`config.mk`:
```
export PLATFORM = asap7
export DESIGN_NAME = fetch_unit
export DESIGN_NICKNAME = d
export VERILOG_FILES = /design/src/rtl/fetch_unit_pkg.sv /design/src/rtl/fetch_buffer.sv /design/src/rtl/fetch_unit.sv
export SDC_FILE = /design/constraint.sdc
export NUM_CORES = 1
export LEC_CHECK = 0
export CELL_PAD_IN_SITES_DETAIL_PLACEMENT = 1
export CELL_PAD_IN_SITES_GLOBAL_PLACEMENT = 1
export CORE_MARGIN = 1
export CORE_UTILIZATION = 30
export CORNER = BC
export DETAILED_ROUTE_END_ITERATION = 16
export DONT_BUFFER_PORTS = 1
export PLACE_DENSITY = 0.57
export SETUP_SLACK_MARGIN = 10.0
export SKIP_LAST_GASP = 1
export SLEW_MARGIN = 10
export SYNTH_ARGS = -nofsm -noshare
export SYNTH_HDL_FRONTEND = slang
export SYNTH_SLANG_ARGS = --single-unit
```
`constraint.sdc`:
```
# times in ps, capacitances in fF
create_clock -name clk -period 307 [get_ports clk]
set_clock_uncertainty 5 [all_clocks]
set_input_delay 30.7 -clock clk [delete_from_list [all_inputs] [get_ports clk]]
set_output_delay 30.7 -clock clk [all_outputs]
set_load 1 [all_outputs]
```
`src/rtl/fetch_unit_pkg.sv`:
```
// Shared definitions for the instruction-fetch front end.
//   - FSM state encoding (IDLE, REQ, DRAIN, FAULT)
//   - fetch_entry_t: one buffered instruction word with its address
//   - reset PC, fault vector and instruction size constants
//   - next_addr(): sequential fetch address helper
package fetch_unit_pkg;

    typedef logic [1:0] state_t;

    localparam state_t ST_IDLE  = 2'd0;
    localparam state_t ST_REQ   = 2'd1;
    localparam state_t ST_DRAIN = 2'd2;
    localparam state_t ST_FAULT = 2'd3;

    localparam logic [31:0] RESET_PC    = 32'h0000_0000;
    localparam logic [31:0] FAULT_VEC   = 32'h0000_00FF;
    localparam logic [31:0] INSTR_BYTES = 32'd4;

    typedef struct packed {
        logic [31:0] instr;
        logic [31:0] pc;
    } fetch_entry_t;

    // Address of the instruction following 'addr' (wraps modulo 2^32).
    function automatic logic [31:0] next_addr(input logic [31:0] addr);
        return addr + INSTR_BYTES;
    endfunction

endpackage

```
`src/rtl/fetch_buffer.sv`:
```
// Synchronous FIFO holding fetched {instruction, address} entries toward decode.
// Ports:
//   clk, rst      clock, asynchronous active-low reset
//   push, wdata   write an entry at the tail (ignored when full)
//   pop           remove the head entry (ignored when empty)
//   flush         discard all entries; overrides push and pop
//   rdata         head entry (meaningful only when !empty)
//   count         number of valid entries
//   empty, full   occupancy flags
module fetch_buffer
    import fetch_unit_pkg::*;
#(
    parameter int DEPTH = 2
) (
    input  logic                     clk,
    input  logic                     rst,
    input  logic                     push,
    input  fetch_entry_t             wdata,
    input  logic                     pop,
    input  logic                     flush,
    output fetch_entry_t             rdata,
    output logic [$clog2(DEPTH):0]   count,
    output logic                     empty,
    output logic                     full
);

    localparam int AW = $clog2(DEPTH);
    localparam int CW = AW + 1;

    fetch_entry_t   mem [DEPTH];
    logic [AW-1:0]  wr_ptr;
    logic [AW-1:0]  rd_ptr;
    logic           do_push;
    logic           do_pop;

    assign do_push = push && !full && !flush;
    assign do_pop  = pop && !empty && !flush;

    // NOTE: the storage array has no reset; 'empty' qualifies the head, so
    // only the pointers and count need a defined value after reset.
    always_ff @(posedge clk) begin
        if (do_push) begin
            mem[wr_ptr] <= wdata;
        end
    end

    // NOTE: sequential state uses non-blocking assignments so every register
    // samples the pre-edge values regardless of statement order.
    always_ff @(posedge clk or negedge rst) begin
        if (!rst) begin
            wr_ptr <= '0;
            rd_ptr <= '0;
            count  <= '0;
        end else if (flush) begin
            wr_ptr <= '0;
            rd_ptr <= '0;
            count  <= '0;
        end else begin
            if (do_push) wr_ptr <= wr_ptr + AW'(1);
            if (do_pop)  rd_ptr <= rd_ptr + AW'(1);
            count <= count + CW'(do_push) - CW'(do_pop);
        end
    end

    assign rdata = mem[rd_ptr];
    assign empty = (count == '0);
    assign full  = (count == CW'(DEPTH));

endmodule

```
`src/rtl/fetch_unit.sv`:
```
// Instruction-fetch front end: drives the PC's next value/enable, fetches words
// from a variable-latency memory (one outstanding request) and queues them for
// decode. Handles redirects, bus errors, misaligned PCs and fetch timeouts.
// Ports:
//   clk, rst                   clock, asynchronous active-low reset
//   pc_addr                    current PC register value
//   pc_next, pc_en             next PC value / enable (pc_en=0 loads the fault vector)
//   redir_valid, redir_target  branch/jump redirect strobe and address
//   imem_req, imem_addr        memory request (held until ack) and its address
//   imem_ack, imem_err, imem_rdata  memory response, error and data
//   instr_valid, instr, instr_pc    buffer head toward decode
//   instr_ready                decode accepts the head this cycle
//   fault                      one-cycle pulse while handling a fetch fault
module fetch_unit
    import fetch_unit_pkg::*;
#(
    parameter int          DEPTH          = 2,
    parameter int          TIMEOUT        = 15,
    parameter logic [31:0] FAULT_VEC_NOTE = FAULT_VEC
) (
    input  logic        clk,
    input  logic        rst,
    input  logic [31:0] pc_addr,
    output logic [31:0] pc_next,
    output logic        pc_en,
    input  logic        redir_valid,
    input  logic [31:0] redir_target,
    output logic        imem_req,
    output logic [31:0] imem_addr,
    input  logic        imem_ack,
    input  logic        imem_err,
    input  logic [31:0] imem_rdata,
    output logic        instr_valid,
    output logic [31:0] instr,
    output logic [31:0] instr_pc,
    input  logic        instr_ready,
    output logic        fault
);

    localparam int CW = $clog2(DEPTH) + 1;
    localparam int TW = $clog2(TIMEOUT + 1);

    state_t         state;
    state_t         state_nx;
    logic [TW-1:0]  timer;
    logic           load_req;
    logic [31:0]    req_addr;
    logic           clr_timer;

    logic           redir;
    logic           good_ack;
    logic           timed_out;
    logic           pop;
    logic           flush;
    logic [CW-1:0]  count;
    logic [CW-1:0]  count_after;
    logic           buf_empty;
    logic           buf_full;
    fetch_entry_t   head;

    // A redirect while faulting is ignored: the fault vector wins.
    assign redir     = redir_valid && (state != ST_FAULT);
    // Redirect outranks a same-cycle ack, so that word is dropped.
    assign good_ack  = (state == ST_REQ) && imem_ack && !imem_err && !redir_valid;
    assign timed_out = (timer == TW'(TIMEOUT - 1));
    assign pop       = instr_valid && instr_ready;
    assign flush     = redir || (state == ST_FAULT);
    // Occupancy after this cycle's push, used to decide on a back-to-back request.
    assign count_after = count + CW'(1) - CW'(pop);

    always_comb begin
        // NOTE: every combinational output gets a default first so no path
        // through the case statement can infer a latch.
        state_nx = state;
        load_req = 1'b0;
        req_addr = pc_addr;
        case (state)
            ST_IDLE: begin
                // During a redirect pc_addr is stale; wait for the new PC.
                if (!redir) begin
                    if (pc_addr[1:0] != 2'b00) begin
                        state_nx = ST_FAULT;
                    end else if (!buf_full) begin
                        state_nx = ST_REQ;
                        load_req = 1'b1;
                    end
                end
            end
            ST_REQ: begin
                if (redir) begin
                    state_nx = imem_ack ? ST_IDLE : ST_DRAIN;
                end else if (imem_ack) begin
                    if (imem_err) begin
                        state_nx = ST_FAULT;
                    end else if (count_after < CW'(DEPTH)) begin
                        state_nx = ST_REQ;
                        load_req = 1'b1;
                        req_addr = next_addr(imem_addr);
                    end else begin
                        state_nx = ST_IDLE;
                    end
                end else if (timed_out) begin
                    state_nx = ST_FAULT;
                end
            end
            ST_DRAIN: begin
                if (imem_ack) begin
                    state_nx = ST_IDLE;
                end else if (timed_out) begin
                    state_nx = ST_FAULT;
                end
            end
            default: state_nx = ST_IDLE;
        endcase
    end

    assign clr_timer = load_req || ((state_nx == ST_DRAIN) && (state != ST_DRAIN));

    always_ff @(posedge clk or negedge rst) begin
        if (!rst) begin
            state     <= ST_IDLE;
            imem_addr <= RESET_PC;
            timer     <= '0;
        end else begin
            state <= state_nx;
            if (load_req) begin
                imem_addr <= req_addr;
            end
            if (clr_timer) begin
                timer <= '0;
            end else if (imem_req && !imem_ack && (timer != TW'(TIMEOUT))) begin
                timer <= timer + TW'(1);
            end
        end
    end

    always_comb begin
        pc_en   = 1'b1;
        pc_next = pc_addr;
        if (state == ST_FAULT) begin
            pc_en   = 1'b0;
            pc_next = FAULT_VEC_NOTE;
        end else if (redir_valid) begin
            pc_next = redir_target;
        end else if (good_ack) begin
            pc_next = next_addr(imem_addr);
        end
    end

    fetch_buffer #(
        .DEPTH (DEPTH)
    ) u_buffer (
        .clk   (clk),
        .rst   (rst),
        .push  (good_ack),
        .wdata ('{instr: imem_rdata, pc: imem_addr}),
        .pop   (pop),
        .flush (flush),
        .rdata (head),
        .count (count),
        .empty (buf_empty),
        .full  (buf_full)
    );

    assign imem_req    = (state == ST_REQ) || (state == ST_DRAIN);
    assign fault       = (state == ST_FAULT);
    assign instr_valid = !buf_empty;
    assign instr       = instr_valid ? head.instr : 32'h0;
    assign instr_pc    = instr_valid ? head.pc    : 32'h0;

endmodule

```
`asap7_excerpts/config.mk`:
```
# From asap7/config.mk (excerpt)
# A value set with ?= is a default, which the design's own settings replace.
export DONT_USE_CELLS          = *x1p*_ASAP7* *xp*_ASAP7*
export DONT_USE_CELLS          += SDF* ICG*
export MIN_ROUTING_LAYER       ?= M2
export MIN_CLK_ROUTING_LAYER   ?= M4
export MAX_ROUTING_LAYER       ?= M7
```
`asap7_excerpts/tech.lef`:
```
# From asap7/lef/asap7_tech_1x_201209.lef (excerpt)
LAYER M1
  TYPE ROUTING ;
  DIRECTION VERTICAL ;
  PITCH 0.036 ;
  WIDTH 0.018 ;
END M1
LAYER M2
  TYPE ROUTING ;
  DIRECTION HORIZONTAL ;
  WIDTH 0.018 ;
  PITCH 0.045 0.036 ;
END M2
LAYER M3
  TYPE ROUTING ;
  DIRECTION VERTICAL ;
  PITCH 0.036 ;
  WIDTH 0.018 ;
END M3
LAYER M4
  TYPE ROUTING ;
  DIRECTION HORIZONTAL ;
  PITCH 0.048 ;
  WIDTH 0.024 ;
END M4
LAYER M5
  TYPE ROUTING ;
  DIRECTION VERTICAL ;
  PITCH 0.048 ;
  WIDTH 0.024 ;
END M5
LAYER M6
  TYPE ROUTING ;
  DIRECTION HORIZONTAL ;
  PITCH 0.064 ;
  WIDTH 0.032 ;
END M6
LAYER M7
  TYPE ROUTING ;
  DIRECTION VERTICAL ;
  PITCH 0.064 ;
  WIDTH 0.032 ;
  TYPE ROUTING ;
  DIRECTION VERTICAL ;
END M7
# From asap7/lef/asap7sc7p5t_28_R_1x_220121a.lef (excerpt)
SITE asap7sc7p5t
  CLASS CORE ;
  SIZE 0.054 BY 0.270 ;
END asap7sc7p5t
```
`asap7_excerpts/setRC.tcl`:
```
# From asap7/setRC.tcl (excerpt)
# kohm/um and fF/um, for estimates until the routed wires are extracted.
set_layer_rc -layer M2 -resistance 4.62311E-02 -capacitance 1.84542E-01
set_layer_rc -layer M3 -resistance 3.63251E-02 -capacitance 1.53955E-01
set_layer_rc -layer M4 -resistance 2.03083E-02 -capacitance 1.89434E-01
set_layer_rc -layer M5 -resistance 1.93005E-02 -capacitance 1.71593E-01
set_layer_rc -layer M6 -resistance 1.18619E-02 -capacitance 1.76146E-01
set_layer_rc -layer M7 -resistance 1.25311E-02 -capacitance 1.47030E-01
set_wire_rc -signal -resistance 3.23151E-02 -capacitance 1.73323E-01
set_wire_rc -clock -resistance 5.13971E-02 -capacitance 1.44549E-01
```
`asap7_excerpts/cells.lib`:
```
/* An excerpt, not the whole library; the values are those that the flow read. It holds, for a
   selection of cell families, the type with the most total area after synthesis of run 1. It also
   covers part of the worst setup path after layout of run 1. Some of that path's arcs have their
   delay table, with only the index points near the path's slews and loads. Of an arc's conditions,
   only those that set its delay on the path are kept. Units and nominal conditions, the same in
   each file, are given once. Other cells, attributes and tables are omitted. */
/* asap7/lib/NLDM/asap7sc7p5t_AO_RVT_FF_nldm_211120.lib.gz */
library (asap7sc7p5t_AO_RVT_FF_nldm_211120) {
  delay_model : table_lookup;
  capacitive_load_unit (1,ff);
  leakage_power_unit : "1pW";
  time_unit : "1ps";
  voltage_unit : "1V";
  nom_temperature : 0;
  nom_voltage : 0.77;
  operating_conditions (PVT_0P77V_0C) {
    process : 1;
    temperature : 0;
    voltage : 0.77;
  }
  lu_table_template (delay_template_7x7_x1) {
    variable_1 : input_net_transition;
    variable_2 : total_output_net_capacitance;
  }
  cell (AO21x1_ASAP7_75t_R) {
    area : 0.08748;
    leakage_power () {
      value : 82.0151;
    }
    pin (Y) {
      direction : output;
      function : "(A1 * A2) + (B)";
    }
    pin (A1) {
      direction : input;
      capacitance : 0.620008;
      rise_capacitance : 0.620008;
      fall_capacitance : 0.611597;
    }
    pin (A2) {
      direction : input;
      capacitance : 0.634173;
      rise_capacitance : 0.634173;
      fall_capacitance : 0.634001;
    }
    pin (B) {
      direction : input;
      capacitance : 0.634463;
      rise_capacitance : 0.626818;
      fall_capacitance : 0.634463;
    }
  }
  cell (AO221x1_ASAP7_75t_R) {
    area : 0.1458;
    pin (Y) {
      direction : output;
      function : "(A1 * A2) + (B1 * B2) + (C)";
      timing () {
        related_pin : "B1";
        timing_sense : positive_unate;
        timing_type : combinational;
        when : "(A1 * !A2 * B2 * !C)";
        cell_fall (delay_template_7x7_x1) {
          index_1 ("5, 10, 20");
          index_2 ("0.72, 1.44");
          values ( \
            "18.9433, 21.4987", \
            "20.1739, 22.728", \
            "22.983, 25.516" \
          );
        }
      }
    }
    pin (A1) {
      direction : input;
      capacitance : 0.524398;
      rise_capacitance : 0.51688;
      fall_capacitance : 0.524398;
    }
    pin (A2) {
      direction : input;
      capacitance : 0.490212;
      rise_capacitance : 0.487368;
      fall_capacitance : 0.490212;
    }
    pin (B1) {
      direction : input;
      capacitance : 0.570435;
      rise_capacitance : 0.570421;
      fall_capacitance : 0.570435;
    }
    pin (B2) {
      direction : input;
      capacitance : 0.537586;
      rise_capacitance : 0.537586;
      fall_capacitance : 0.532511;
    }
    pin (C) {
      direction : input;
      capacitance : 0.534412;
      rise_capacitance : 0.526688;
      fall_capacitance : 0.534412;
    }
  }
}
/* asap7/lib/NLDM/asap7sc7p5t_INVBUF_RVT_FF_nldm_220122.lib.gz */
library (asap7sc7p5t_INVBUF_RVT_FF_nldm_211120) {
  lu_table_template (delay_template_7x7_x1) {
    variable_1 : input_net_transition;
    variable_2 : total_output_net_capacitance;
  }
  cell (BUFx3_ASAP7_75t_R) {
    area : 0.08748;
    pin (Y) {
      direction : output;
      function : "A";
      timing () {
        related_pin : "A";
        timing_sense : positive_unate;
        timing_type : combinational;
        cell_fall (delay_template_7x7_x1) {
          index_1 ("20, 40, 80");
          index_2 ("1.44, 2.88, 5.76");
          values ( \
            "16.8735, 18.4813, 21.196", \
            "21.4569, 23.1935, 26.0286", \
            "27.9178, 29.7985, 32.795" \
          );
        }
      }
    }
    pin (A) {
      direction : input;
      capacitance : 0.693513;
      rise_capacitance : 0.693366;
      fall_capacitance : 0.693513;
    }
  }
}
/* asap7/lib/NLDM/asap7sc7p5t_OA_RVT_FF_nldm_211120.lib.gz */
library (asap7sc7p5t_OA_RVT_FF_nldm_211120) {
  lu_table_template (delay_template_7x7_x1) {
    variable_1 : input_net_transition;
    variable_2 : total_output_net_capacitance;
  }
  cell (OA211x2_ASAP7_75t_R) {
    area : 0.11664;
    pin (Y) {
      direction : output;
      function : "(A1 * B * C) + (A2 * B * C)";
      timing () {
        related_pin : "B";
        timing_sense : positive_unate;
        timing_type : combinational;
        when : "(A1 * A2 * C)";
        cell_fall (delay_template_7x7_x1) {
          index_1 ("10, 20, 40");
          index_2 ("1.44, 2.88");
          values ( \
            "27.1545, 30.0301", \
            "30.2822, 33.1619", \
            "37.2423, 40.0897" \
          );
        }
      }
    }
    pin (A1) {
      direction : input;
      capacitance : 0.541166;
      rise_capacitance : 0.536639;
      fall_capacitance : 0.541166;
    }
    pin (A2) {
      direction : input;
      capacitance : 0.570419;
      rise_capacitance : 0.570067;
      fall_capacitance : 0.570419;
    }
    pin (B) {
      direction : input;
      capacitance : 0.437017;
      rise_capacitance : 0.437017;
      fall_capacitance : 0.430291;
    }
    pin (C) {
      direction : input;
      capacitance : 0.447261;
      rise_capacitance : 0.447261;
      fall_capacitance : 0.439142;
    }
  }
  cell (OA21x2_ASAP7_75t_R) {
    area : 0.10206;
    leakage_power () {
      value : 118.393;
    }
    pin (Y) {
      direction : output;
      function : "(A1 * B) + (A2 * B)";
      timing () {
        related_pin : "A2";
        timing_sense : positive_unate;
        timing_type : combinational;
        cell_fall (delay_template_7x7_x1) {
          index_1 ("20, 40");
          index_2 ("1.44, 2.88, 5.76");
          values ( \
            "21.2878, 23.7336, 27.8441", \
            "25.9783, 28.526, 32.736" \
          );
        }
      }
    }
    pin (A1) {
      direction : input;
      capacitance : 0.618357;
      rise_capacitance : 0.61012;
      fall_capacitance : 0.618357;
    }
    pin (A2) {
      direction : input;
      capacitance : 0.64849;
      rise_capacitance : 0.64849;
      fall_capacitance : 0.648421;
    }
    pin (B) {
      direction : input;
      capacitance : 0.636321;
      rise_capacitance : 0.636321;
      fall_capacitance : 0.629252;
    }
  }
}
/* asap7/lib/NLDM/asap7sc7p5t_SIMPLE_RVT_FF_nldm_211120.lib.gz */
library (asap7sc7p5t_SIMPLE_RVT_FF_nldm_250407) {
  lu_table_template (delay_template_7x7) {
    variable_1 : input_net_transition;
    variable_2 : total_output_net_capacitance;
  }
  cell (NAND2x1_ASAP7_75t_R) {
    area : 0.08748;
    cell_leakage_power : 73.0228;
    leakage_power () {
      value : 73.0228;
    }
    pin (Y) {
      direction : output;
      function : "(!A) + (!B)";
    }
    pin (A) {
      direction : input;
      capacitance : 1.07898;
      rise_capacitance : 1.07898;
      fall_capacitance : 1.04531;
    }
    pin (B) {
      direction : input;
      capacitance : 1.08055;
      rise_capacitance : 1.07894;
      fall_capacitance : 1.08055;
    }
  }
  cell (OR3x2_ASAP7_75t_R) {
    area : 0.10206;
    pin (Y) {
      direction : output;
      function : "(A) + (B) + (C)";
      timing () {
        related_pin : "B";
        timing_sense : positive_unate;
        timing_type : combinational;
        cell_fall (delay_template_7x7) {
          index_1 ("5, 10");
          index_2 ("2.88, 5.76, 11.52");
          values ( \
            "26.8267, 31.5432, 39.4717", \
            "27.8852, 32.607, 40.5387" \
          );
        }
      }
    }
    pin (A) {
      direction : input;
      capacitance : 0.654571;
      rise_capacitance : 0.654571;
      fall_capacitance : 0.653536;
    }
    pin (B) {
      direction : input;
      capacitance : 0.613134;
      rise_capacitance : 0.601292;
      fall_capacitance : 0.613134;
    }
    pin (C) {
      direction : input;
      capacitance : 0.643408;
      rise_capacitance : 0.630368;
      fall_capacitance : 0.643408;
    }
  }
  cell (OR4x1_ASAP7_75t_R) {
    area : 0.10206;
    pin (Y) {
      direction : output;
      function : "(A) + (B) + (C) + (D)";
      timing () {
        related_pin : "B";
        timing_sense : positive_unate;
        timing_type : combinational;
        cell_fall (delay_template_7x7) {
          index_1 ("20, 40");
          index_2 ("2.88, 5.76, 11.52");
          values ( \
            "34.3977, 42.3257, 56.4516", \
            "38.4304, 46.4657, 60.6175" \
          );
        }
      }
    }
    pin (A) {
      direction : input;
      capacitance : 0.65693;
      rise_capacitance : 0.65693;
      fall_capacitance : 0.65538;
    }
    pin (B) {
      direction : input;
      capacitance : 0.613645;
      rise_capacitance : 0.602144;
      fall_capacitance : 0.613645;
    }
    pin (C) {
      direction : input;
      capacitance : 0.612334;
      rise_capacitance : 0.599666;
      fall_capacitance : 0.612334;
    }
    pin (D) {
      direction : input;
      capacitance : 0.630443;
      rise_capacitance : 0.61667;
      fall_capacitance : 0.630443;
    }
  }
}
/* asap7/lib/NLDM/asap7sc7p5t_SEQ_RVT_FF_nldm_220123.lib */
library (asap7sc7p5t_SEQ_RVT_FF_nldm_220123) {
  lu_table_template (delay_template_7x7) {
    variable_1 : input_net_transition;
    variable_2 : total_output_net_capacitance;
  }
  cell (DFFASRHQNx1_ASAP7_75t_R) {
    area : 0.37908;
    pin (QN) {
      direction : output;
      function : "IQN";
      timing () {
        related_pin : "CLK";
        timing_sense : non_unate;
        timing_type : rising_edge;
        cell_fall (delay_template_7x7) {
          index_1 ("10, 20");
          index_2 ("0.72, 1.44, 2.88");
          values ( \
            "38.0546, 41.9779, 48.2945", \
            "40.8568, 44.7739, 51.0991" \
          );
        }
      }
    }
    pin (CLK) {
      direction : input;
      capacitance : 0.503152;
      rise_capacitance : 0.503152;
      fall_capacitance : 0.502958;
    }
    pin (D) {
      direction : input;
      capacitance : 0.623429;
      rise_capacitance : 0.623429;
      fall_capacitance : 0.620511;
    }
    pin (RESETN) {
      direction : input;
      capacitance : 0.802909;
      rise_capacitance : 0.802909;
      fall_capacitance : 0.800303;
    }
    pin (SETN) {
      direction : input;
      capacitance : 1.16446;
      rise_capacitance : 1.16211;
      fall_capacitance : 1.16446;
    }
    ff (IQN,IQNN) {
      clear : "!SETN";
      clocked_on : "CLK";
      next_state : "!D";
      preset : "!RESETN";
    }
  }
  cell (DFFHQNx1_ASAP7_75t_R) {
    area : 0.2916;
    leakage_power () {
      value : 150.698;
    }
    pin (QN) {
      direction : output;
      function : "IQN";
    }
    pin (CLK) {
      direction : input;
      capacitance : 0.52201;
      rise_capacitance : 0.517449;
      fall_capacitance : 0.52201;
    }
    pin (D) {
      direction : input;
      capacitance : 0.62135;
      rise_capacitance : 0.62135;
      fall_capacitance : 0.619256;
    }
    ff (IQN,IQNN) {
      clocked_on : "CLK";
      next_state : "!D";
    }
  }
}
```
* The excerpt's cells in the synthesized netlist of run 1
** Cells by type
- DFFHQNx1 :: number 128, area 37.325 um^2
- DFFASRHQNx1 :: number 42, area 15.921 um^2
- NAND2x1 :: number 149, area 13.035 um^2
- AO21x1 :: number 118, area 10.323 um^2
- OA21x2 :: number 91, area 9.287 um^2
- OA211x2 :: number 70, area 8.165 um^2
- OR4x1 :: number 16, area 1.633 um^2
- AO221x1 :: number 9, area 1.312 um^2
- BUFx3 :: number 8, area 0.700 um^2
- OR3x2 :: number 2, area 0.204 um^2
- other types (33) :: number 465, area 39.614 um^2
- total :: number 1098, area 137.519 um^2

* Slew, load and delay along the final worst setup path of run 1
Extracted parasitics: loads include the wires, and delays are computed at the effective capacitance, not at the whole load.
** Start of the path
- Path kind :: register to output
- Launch clock arrival :: 60.7 ps
** Arc by arc
- DFFASRHQNx1 :: timing arc CLK to QN, transitions rise to fall, wire delay to the input 0.0 ps, input transition 10.4 ps, fanout 2, output load 1.66 fF, arc delay 43.0 ps
- OR4x1 :: timing arc B to Y, transitions fall to fall, wire delay to the input 0.2 ps, input transition 20.5 ps, fanout 3, output load 3.54 fF, arc delay 36.1 ps
- BUFx3 :: timing arc A to Y, transitions fall to fall, wire delay to the input 0.5 ps, input transition 25.0 ps, fanout 2, output load 2.15 fF, arc delay 18.7 ps
- OR3x2 :: timing arc B to Y, transitions fall to fall, wire delay to the input 0.2 ps, input transition 7.7 ps, fanout 5, output load 6.64 fF, arc delay 32.2 ps
- OA21x2 :: timing arc A2 to Y, transitions fall to fall, wire delay to the input 2.5 ps, input transition 26.4 ps, fanout 1, output load 0.91 fF, arc delay 21.9 ps
- AO221x1 :: timing arc B1 to Y, transitions fall to fall, wire delay to the input 0.1 ps, input transition 7.1 ps, fanout 1, output load 0.97 fF, arc delay 20.3 ps
- OA211x2 :: timing arc B to Y, transitions fall to fall, wire delay to the input 0.2 ps, input transition 10.2 ps, fanout 1, output load 1.29 fF, arc delay 26.9 ps
** End of the path
- Arrival :: 263.5 ps
- Data required time :: 271.3 ps
- Setup slack :: 7.8 ps

==> results of run 1 <==
==> power groups by stage <==
stage / Sequential, W / Combinational (W) / Clock (W)
2_1_floorplan: 0.00156 / 0.00118 / 0
3_3_place_gp: 0.00159 / 0.00134 / 0
3_5_place_dp: 0.00159 / 0.00135 / 0
4_1_cts: 0.00155 / 0.00163 / 0.00110
5_1_grt: 0.00157 / 0.00173 / 0.00112
6_report: 0.00155 / 0.00165 / 0.00108
==> worst max-delay path: stages (launching register included) <==
cell,delay (ps)
DFFASRHQNx1,43
OR4x1,36
BUFx3,19
OR3x2,32
OA21x2,22
AO221x1,20
OA211x2,27
==> logic make-up after synthesis <==
| family | synth area share, % |
|---|---|
| compound gates | 27.76 |
| buf+inv | 9.022 |
| xor+xnor | 2.014 |
| simple gates | 22.46 |
| other cells | 0.03181 |
| flops | 38.72 |
==> layout make-up <==
| type | count | area, um2 |
|---|---|---|
| sequential | 170 | 53.25 |
| timing repair buffer | 297 | 23.85 |
| fill | 2754 | 286.9 |
| multi-input combinational | 717 | 72.43 |
| tap | 158 | 4.607 |
| clock inverter | 8 | 1.021 |
| tie | 42 | 1.837 |
| clock buffer | 24 | 7.071 |
| inverter | 116 | 5.103 |
==> cell usage after synthesis, drive strengths merged <==
master,count
OAI22,3
OA211,70
TIEHI,1
AOI211,1
OA22,6
AND5,1
OR3,29
NAND2,149
OA222,4
OAI21,8
DFFHQN,128
XNOR2,16
AND4,10
AND2,53
AND3,19
AO31,1
AOI21,12
AO22,5
AO221,9
AO32,25
OR4,18
OA33,1
BUF,95
DFFASRHQN,42
INV,116
NOR2,43
OA21,91
OR2,10
AO21,120
XOR2,1
OR5,6
AOI221,2
NOR3,3
==> registers in the layout, summed over array words and instances, names as in the netlist <==
name             cells
u_buffer.mem       128
imem_addr           32
timer                4
state                2
u_buffer.count       2
u_buffer.rd_ptr      1
u_buffer.wr_ptr      1
==> metal layers <==
metal,part of all wire [%],track usage [%],up-vias
M1,-,-,4234
M2,41,20.38,6214
M3,46,17.01,646
M4,11,4.614,125
M5,2.5,1.913,0
M6,0,0,0
M7,0,0,-
==> final timing paths <==
kind | endpoint | slack, ps | depth (start not counted)
max in group asynchronous | imem_addr[31] | 254 | 2
worst max-delay path | pc_next[22] | 8 | 6
worst min register to register | u_buffer.mem[1][32] | 40 | 2
min in group clk | imem_addr[5] | 3 | 5
worst max register to register | imem_addr[3] | 39 | 7
worst min-delay path | timer[2] | 1 | 2
==> stage by stage <==
stage               utilization [%]  setup slack [ps]  power [W]
CTS                           36.60             3.340   0.004280
detailed placement            30.84             54.19   0.002939
finish                        37.09             7.755   0.004282
floorplan                         -             63.79   0.002741
global route                  37.09            -1.679   0.004426
global placement              30.84             54.98   0.002931
==> layout by cell type (no fill, tap or decap), types with 12 or more instances in the layout <==
master         n
OR3x1         21
BUFx16f       16
DFFASRHQNx1   42
NOR2x1        42
OA211x2       70
AO21x1       118
OA21x2        91
BUFx2        222
BUFx6f        15
AO32x1        25
BUFx3         58
TIEHIx1       42
OR4x1         16
AND3x1        17
XNOR2x2       13
NAND2x1      149
AOI21x1       12
INVx1        114
AND2x2        50
DFFHQNx1     128
==> what timing repair did <==
action,4_1_cts,5_1_grt
hold buffers,202,19
gates cloned,1,0
endpoints found under the hold margin,146,33
endpoints found under the setup margin,32,40
pin swaps,18,20
resized for setup,20,4
setup buffers,28,9
==> results.yml, run 1 <==
status:
  status: "complete, no violations"
drt:
  wl_m3_mm: 1.908
  wl_m2_mm: 1.679
  routed_wl_mm: 4.145
  first_iter_violations: 250
  antenna_left: 0
  route.m4.wl_um: 454
  via_per_inst: 7.323
  drc_errors: 0
  dr.pass1.iters: 4
  routedWlPerCell_um: 2.706
  vias: 11220
clock_tree:
  htreeDepth: 4
  cts_max_path_buffers: 2
  clk_pin_slew_worst_paths_ps: 12
  cts_made_buffers: 17
  insertion_delay_ps: 65
  cts_tree: "done"
  clock-root-buffer: "BUFx8"
  clkSinkCount: 170
power:
  power_frac_clock_pct: 25.2
  seqPwrFrac_pct: 36.2
  switching_share_pct: 32.39
  p_switching_w: 0.001387
  powerDensity_nw_per_um2: 25310
  p_int_w: 0.002895
  ir_drop_v: 0.009807
  p_leak_nw: 112.2
  p_comb_share_pct: 38.5
logic_synthesis:
  ys_seq_area_share_pct: 38.72
  synth.distinct_cells: 43
  yosys.area.top_type_share_pct: 27.14
  syn_area_um2: 137.5
  syn_avg_cell_area_um2: 0.1252
  ys_top_cells_by_area: "DFFHQNx1, DFFASRHQNx1, NAND2x1"
  yosysTopAreaCell: "DFFHQNx1"
  synth-seq-cells: 170
  syn_inst: 1098
  yosysWarnings: 1
sta:
  final-hold-violation-count: 0
  max_freq_mhz: 3342
  timing.hold.ws_ps: 1.223
  setup-violations-final: 0
  fin_crit_ps: 299.2
  slew_headroom_pct: 48.68
  rsz0062_at_grt: "yes"
  fin_tns_setup_ps: 0
  min_period_over_period_pct: 97.47
  drv_slew: 0
  tightest_slew_ps: 164.2
die:
  die-height_um: 23.41
  start_util_pct: 30.15
  coreArea_um2: 456.1
  fp.dieW_um: 23.41
  die-area_um2: 548.0
  placementRows: 79
  ios: 234
finish:
  final_area_um2: 169.2
  final-instance-count-excl-fill: 1532
  drive_gt1_share_pct: 43.89
  area.growth.synth_to_final_pct: 23.02
  layout.nets: 1463
  n_antenna_cell: 0
min_path:
  hold_path_class: "in -> async"
worst_setup_path:
  cp-start-kind: "register"
  cp_data_arrival_time_ps: 264
  cp.required_ps: 271
  worst_setup_path_startpoint: "imem_addr[4]"
  cp_max_fo: 5
  crit_path_end_kind: "primary output"
  regToRegStartpoint: "u_buffer.count[1]"
  critPathKind: "reg -> out"
placed_design:
  portBuffers: 0
  dpl_cell_area_um2: 140.7
  hpwl_mm: 2.873
  dp.cells: 1241
  place_congestion: 0.5602
global_route:
  grt_start_max_net_pins: 68
  grt-ovfl-total: 0
  grt_pass1_wl_mm: 6.068
  grt_use_total_pct: 8.947
  grt_pass1_vias: 10250
flow_run:
  cap_violations: 0
Note: power is estimated with default switching activity, not from simulation.
==> run 2, diff against run 1 <==
--- a/config.mk
+++ b/config.mk
@@ -7,6 +7,7 @@
 export LEC_CHECK = 0
 export CELL_PAD_IN_SITES_DETAIL_PLACEMENT = 1
 export CELL_PAD_IN_SITES_GLOBAL_PLACEMENT = 1
+export CORE_ASPECT_RATIO = 0.5
 export CORE_MARGIN = 1
 export CORE_UTILIZATION = 30
 export CORNER = BC
@@ -18,4 +19,6 @@
 export SLEW_MARGIN = 10
 export SYNTH_ARGS = -nofsm -noshare
 export SYNTH_HDL_FRONTEND = slang
+export SYNTH_HIERARCHICAL = 1
+export SYNTH_MINIMUM_KEEP_SIZE = 0
 export SYNTH_SLANG_ARGS = --single-unit
==> constraint.sdc (replaced) <==
# times in ps, capacitances in fF
create_clock -name clk -period 307 [get_ports clk]
set_clock_uncertainty 5 [all_clocks]
set_input_delay 46.05 -clock clk [delete_from_list [all_inputs] [get_ports clk]]
set_output_delay 46.05 -clock clk [all_outputs]
set_load 1 [all_outputs]
==> run 2 against run 1 <==
  * The flow now finishes with violations (setup timing)
  * Worst hold slack better by 2.9 ps
  * Synthesized area increased by 5.1%
  * Largest power group unchanged
  * Routed wire length rose by 0.63%
  * Global-route usage decreased by 0.41 points
  * Synthesized cell count rose by 5.5%
  * Clock-buffer cell count fell by 5
  * First-iteration DRC count is 4.4% higher
  * Cell area decreased by 0.82%
  * Clock power down 7%
  * Via count is 1.2% higher
  * Combinational power rose by 3%
  * Setup slack worse by 29 ps
==> results.yml, run 2 <==
finish:
  seqCellArea_um2: 53.25
  top_regs: "u_buffer/mem x128, imem_addr x32, timer x4"
  nFillCells: 2818
  largest_reg_flops: 128
  post-route-util_pct: 35.17
  final_common_cell: "DFFHQNx1"
  layout_common_cells: "DFFHQNx1, AO21x1, INVx1"
  multi_input_area_um2: 77.27
  layout.nets: 1424
  drive_gt1_share_pct: 38.65
  n_antenna_cell: 0
  area.growth.synth_to_final_pct: 16.07
  largest_register: "u_buffer/mem"
drt:
  routed_wl_mm: 4.171
  antenna_left: 0
  vias: 11360
  routedWlPerCell_um: 2.822
  dr.pass1.iters: 4
  via_per_inst: 7.683
  drc_errors: 0
  first_iter_violations: 261
sta:
  fin_tns_setup_ps: -186.7
  timing.hold.ws_ps: 4.092
  final-hold-violation-count: 0
  min_period_over_period_pct: 106.9
  setup-violations-final: 19
  fin_ws_ps: -21.10
  slew_headroom_pct: 44.79
  max_freq_mhz: 3048
  drv_slew: 0
  rsz0062_at_grt: "yes"
  tightest_slew_ps: 176.7
  fin_crit_ps: 328.1
worst_setup_path:
  cp_data_arrival_time_ps: 277
  regToRegStartpoint: "state[0]"
  reg2reg_setup_slack_ps: 19
  cp_max_fo: 6
  cp-start-kind: "register"
  crit_end: "pc_next[31]"
  critPathKind: "reg -> out"
  cp.depth: 6
  ff2ff_path_depth: 10
  rr_endpoint: "u_buffer/mem[1][49]"
  crit_path_end_kind: "primary output"
  path_cells: "OR5x1 -> OR3x2 -> OR3x1 -> OR4x1 -> AND4x2 -> AO221x1"
  worst_setup_path_startpoint: "imem_addr[4]"
  path_buf_inv: 0
  slowest_stage: "DFFASRHQNx1"
  crit_family: "simple AND/OR/NAND/NOR gates"
  cp.required_ps: 256
  slowest_delay_ps: 43
logic_synthesis:
  syn_inst: 1158
  ys_seq_area_share_pct: 36.83
  yosysTopAreaCell: "DFFHQNx1"
  synth-seq-cells: 170
  syn_area_um2: 144.6
  yosysWarnings: 33
  synthMostInstantiatedCell: "DFFHQNx1"
  syn_avg_cell_area_um2: 0.1248
  synth_top_flop_cell: "DFFHQNx1"
  synth.distinct_cells: 42
  yosys.area.top_type_share_pct: 25.82
  yosys-top-cells-count: "DFFHQNx1, AO21x1, INVx1"
  ys_top_cells_by_area: "DFFHQNx1, DFFASRHQNx1, AO21x1"
  async_flop_share_pct: 24.71
flow_run:
  cap_violations: 0
min_path:
  hold_path_class: "in -> reg"
clock_tree:
  clk_pin_slew_worst_paths_ps: 13
  clkSinkCount: 170
  htreeDepth: 4
  insertion_delay_ps: 61
  cts_made_buffers: 17
  cts_max_path_buffers: 2
  cts_tree: "done"
  clock-root-buffer: "BUFx8"
placed_design:
  portBuffers: 0
  hpwl_mm: 2.824
  place_congestion: 0.5771
global_route:
  grt_pass1_wl_mm: 6.114
  grt_pass1_vias: 10870
  grt_use_total_pct: 8.532
  grt-ovfl-total: 0
  grt_start_max_net_pins: 95
power:
  powerDensity_nw_per_um2: 25240
  p_leak_nw: 107.2
  ir_drop_v: 0.006141
die:
  die-height_um: 17.52
  fp.dieW_um: 33.04
  start_util_pct: 30.30
  ios: 234
  die-area_um2: 579.0
  placementRows: 57
  coreArea_um2: 477.0
status:
  status: "finished with violations"
  violations: "setup timing"
==> run 2: kinds of logic after synthesis <==
kind of cell | share of synthesized area, %
buffers and inverters | 9.985
AOI/OAI and AO/OA | 30.72
other | 0.06051
xor gates and xnor gates | 2.007
DFF | 36.83
and+or+nand+nor | 20.39
==> run 2: worst min path at each step <==
stage	start	to	slack, ps	cells past startpoint
6_report	imem_rdata[25]	u_buffer/mem[1][57]	4	3
4_1_cts	pc_addr[30]	imem_addr[30]	0.1	3
3_5_place_dp	rst	imem_addr[27]	26	0
2_1_floorplan	rst	imem_addr[0]	24	0
3_3_place_gp	rst	imem_addr[27]	25	0
5_1_grt	imem_rdata[24]	u_buffer/mem[1][56]	0.1	3
==> run 2: layer usage <==
metal,vias to the layer above,global-route usage [%],routed length [um]
M7,-,0,0
M6,0,0,0
M2,6368,18.71,1629
M1,4227,-,-
M3,531,18.24,2105
M4,230,2.108,219
M5,0,2.304,217
==> run 2: layout make-up <==
cell class	instances	share of cell area [%]
Clock buffer	19	3.372
Timing Repair Buffer	201	10.34
Multi-Input combinational cell	767	46.05
Inverter	123	3.285
Sequential cell	170	31.73
Tie cell	42	1.095
Clock inverter	13	1.634
Tap cell	143	2.485
==> run 2: power by group <==
part           total (W)  internal, W  switching (W)  leakage [nW]
sequential       0.00153      0.00128       0.000250          24.7
clock            0.00100     0.000566       0.000436          6.96
combinational    0.00170     0.000931       0.000769          75.6
total            0.00423      0.00278        0.00146           107
==> run 2: tightest hold or removal path: stages <==
cell	delay [ps]
BUFx2	11
AND3x1	11
AO21x1	12
==> run 2: metrics by stage <==
| stage | std cells | area (um2) | worst slack [ps] | total power (W) |
|---|---|---|---|---|
| after detailed placement | 1280 | 145.3 | 22.44 | 0.003010 |
| after CTS | 1451 | 164.9 | -23.00 | 0.004221 |
| final | 1478 | 167.8 | -21.10 | 0.004235 |
| after global placement | 1280 | 145.3 | 23.60 | 0.002985 |
| after global routing | 1478 | 167.8 | -29.23 | 0.004375 |
| after floorplan | 1198 | 146.3 | 10.87 | 0.002807 |
==> run 2: repair_timing <==
item | CTS | global route
gates cloned | 1 | 0
gates resized for setup | 19 | 13
setup buffers | 29 | 25
setup endpoints to repair | 32 | 67
pin swaps | 25 | 29
hold buffers | 109 | 3
hold endpoints to repair | 136 | 3
==> run 3, diff against run 2 <==
--- a/config.mk
+++ b/config.mk
@@ -19,6 +19,4 @@
 export SLEW_MARGIN = 10
 export SYNTH_ARGS = -nofsm -noshare
 export SYNTH_HDL_FRONTEND = slang
-export SYNTH_HIERARCHICAL = 1
-export SYNTH_MINIMUM_KEEP_SIZE = 0
 export SYNTH_SLANG_ARGS = --single-unit
==> run 3 against run 2 <==
  * The run still ends with setup timing unresolved
  * Die area down 4.5%
  * Via count down 1.0%
  * Clock-buffer cell count down 1
  * Fmax up 3.4%
  * Setup slack better by 11 ps
  * Sequential cell count unchanged
  * Sequential share of layout area up 0.40 points
  * Register-to-register slack better by 13 ps
  * Critical path type unchanged
  * Largest cell class unchanged
==> results.yml, run 3 (synthesis gave the netlist of run 1 again) <==
finish:
  area.growth.synth_to_final_pct: 20.48
  final_common_cell: "NAND2x1"
  seqCellArea_um2: 53.25
  top_regs: "u_buffer.mem x128, imem_addr x32, timer x4"
  layout.nets: 1378
  final_area_um2: 165.7
  largest_register: "u_buffer.mem"
  nFillCells: 2668
  layout_common_cells: "NAND2x1, DFFHQNx1, AO21x1"
  n_antenna_cell: 0
  largest_reg_flops: 128
  drive_gt1_share_pct: 40.65
  multi_input_area_um2: 73.18
placed_design:
  dpl_cell_area_um2: 140.2
  place_congestion: 0.5660
  hpwl_mm: 2.923
  portBuffers: 0
die:
  coreArea_um2: 449.1
  fp.dieW_um: 32.28
  ios: 234
  placementRows: 55
  die-area_um2: 553.2
  start_util_pct: 30.62
  die-height_um: 17.14
drt:
  via_per_inst: 7.876
  routed_wl_mm: 4.353
  drc_errors: 0
  antenna_left: 0
  dr.pass1.iters: 4
  routedWlPerCell_um: 3.050
  first_iter_violations: 266
  vias: 11240
status:
  status: "finished with violations"
  violations: "setup timing"
sta:
  max_freq_mhz: 3151
  tightest_slew_ps: 171.5
  slew_headroom_pct: 46.41
  rsz0062_at_grt: "yes"
  fin_tns_setup_ps: -88.12
  setup-violations-final: 14
  min_period_over_period_pct: 103.4
  final-hold-violation-count: 0
  fin_ws_ps: -10.32
  drv_slew: 0
  fin_crit_ps: 317.3
clock_tree:
  clock-root-buffer: "BUFx8"
  cts_made_buffers: 17
  clkSinkCount: 170
  clk_pin_slew_worst_paths_ps: 17
  cts_tree: "done"
  insertion_delay_ps: 62
  htreeDepth: 4
  cts_max_path_buffers: 2
flow_run:
  cap_violations: 0
power:
  ir_drop_v: 0.007032
  p_leak_nw: 111.6
  powerDensity_nw_per_um2: 25970
global_route:
  grt-ovfl-total: 0
  grt_pass1_vias: 10470
  grt_pass1_wl_mm: 6.248
  grt_use_total_pct: 9.176
  grt_start_max_net_pins: 73
worst_setup_path:
  cp_data_arrival_time_ps: 266
  cp.required_ps: 256
  cp-start-kind: "register"
  critPathKind: "reg -> out"
  cp_max_fo: 6
  crit_path_end_kind: "primary output"
min_path:
  hold_path_class: "in -> reg"
## run 3: cell count changes in the layout (fill, tap and decap cells not counted), moves of 29 or more
cell / previous run / this run
AOI21x1: 79 / 12
AND3x1: 81 / 17
NAND2x1: 89 / 147
OA211x2: 13 / 70
AO21x2: 47 / 2
AND2x2: 83 / 48
NOR2x1: 12 / 41
## run 3: worst paths after layout
check	startpoint	to	depth (start not counted)	slack, ps
max in group asynchronous	rst	imem_addr[26]	1	250
max reg2reg	state[0]	u_buffer.mem[0][53]	8	32
max	imem_addr[7]	pc_next[20]	5	-10
min	imem_rdata[5]	u_buffer.mem[1][37]	3	2
min in group asynchronous	rst	imem_addr[1]	1	7
min reg2reg	u_buffer.mem[1][42]	u_buffer.mem[1][42]	2	40
## run 3: critical path: stages (launching register included)
cell         delay [ps]
DFFASRHQNx1          43
OR4x2                43
OR3x2                36
OR4x2                40
XNOR2x1              19
AO21x2               18
## run 3: what timing repair did
| action | 4_1_cts | 5_1_grt |
|---|---|---|
| pin swaps | 6 | 35 |
| setup buffers | 31 | 32 |
| resized for setup | 21 | 27 |
| hold buffers | 102 | 3 |
| gates cloned | 4 | 3 |
| endpoints found under the hold margin | 136 | 4 |
| endpoints found under the setup margin | 32 | 45 |
## run 3: routing by layer
layer / global-route usage (%) / wire [um] / up-vias
M7: 0 / 0 / -
M6: 0 / 0 / 0
M5: 2.858 / 225 / 2
M4: 2.950 / 374 / 227
M3: 18.32 / 2086 / 717
M2: 20.62 / 1666 / 6228
M1: - / - / 4065
## run 3: cell type report
cell class | instances | share of cell area (%)
timing repair buffer | 210 | 11.33
tap | 138 | 2.429
tie | 42 | 1.109
multi-input combinational | 719 | 44.17
sequential | 170 | 32.14
clock inverter | 14 | 2.279
inverter | 116 | 3.080
clock buffer | 18 | 3.467
## run 3: power by group
| part | total [W] | internal, W | switching (W) |
|---|---|---|---|
| sequential | 0.00155 | 0.00132 | 0.000228 |
| clock | 0.00104 | 0.000587 | 0.000450 |
| combinational | 0.00172 | 0.000927 | 0.000794 |
| total | 0.00430 | 0.00283 | 0.00147 |
## run 3: per-stage QoR
| step | total power [W] | util [%] | instances | setup slack, ps | hold slack (ps) |
|---|---|---|---|---|---|
| after global routing | 0.004427 | 36.90 | 1427 | -16.28 | -0.5779 |
| final | 0.004303 | 36.90 | 1427 | -10.32 | 1.883 |
| after global placement | 0.002938 | 31.23 | 1221 | 30.00 | 31.41 |
| after CTS | 0.004235 | 35.86 | 1390 | -10.13 | 0.2805 |
| after floorplan | 0.002741 | - | 1139 | 48.44 | 24.15 |
| after detailed placement | 0.002958 | 31.23 | 1221 | 30.37 | 27.90 |
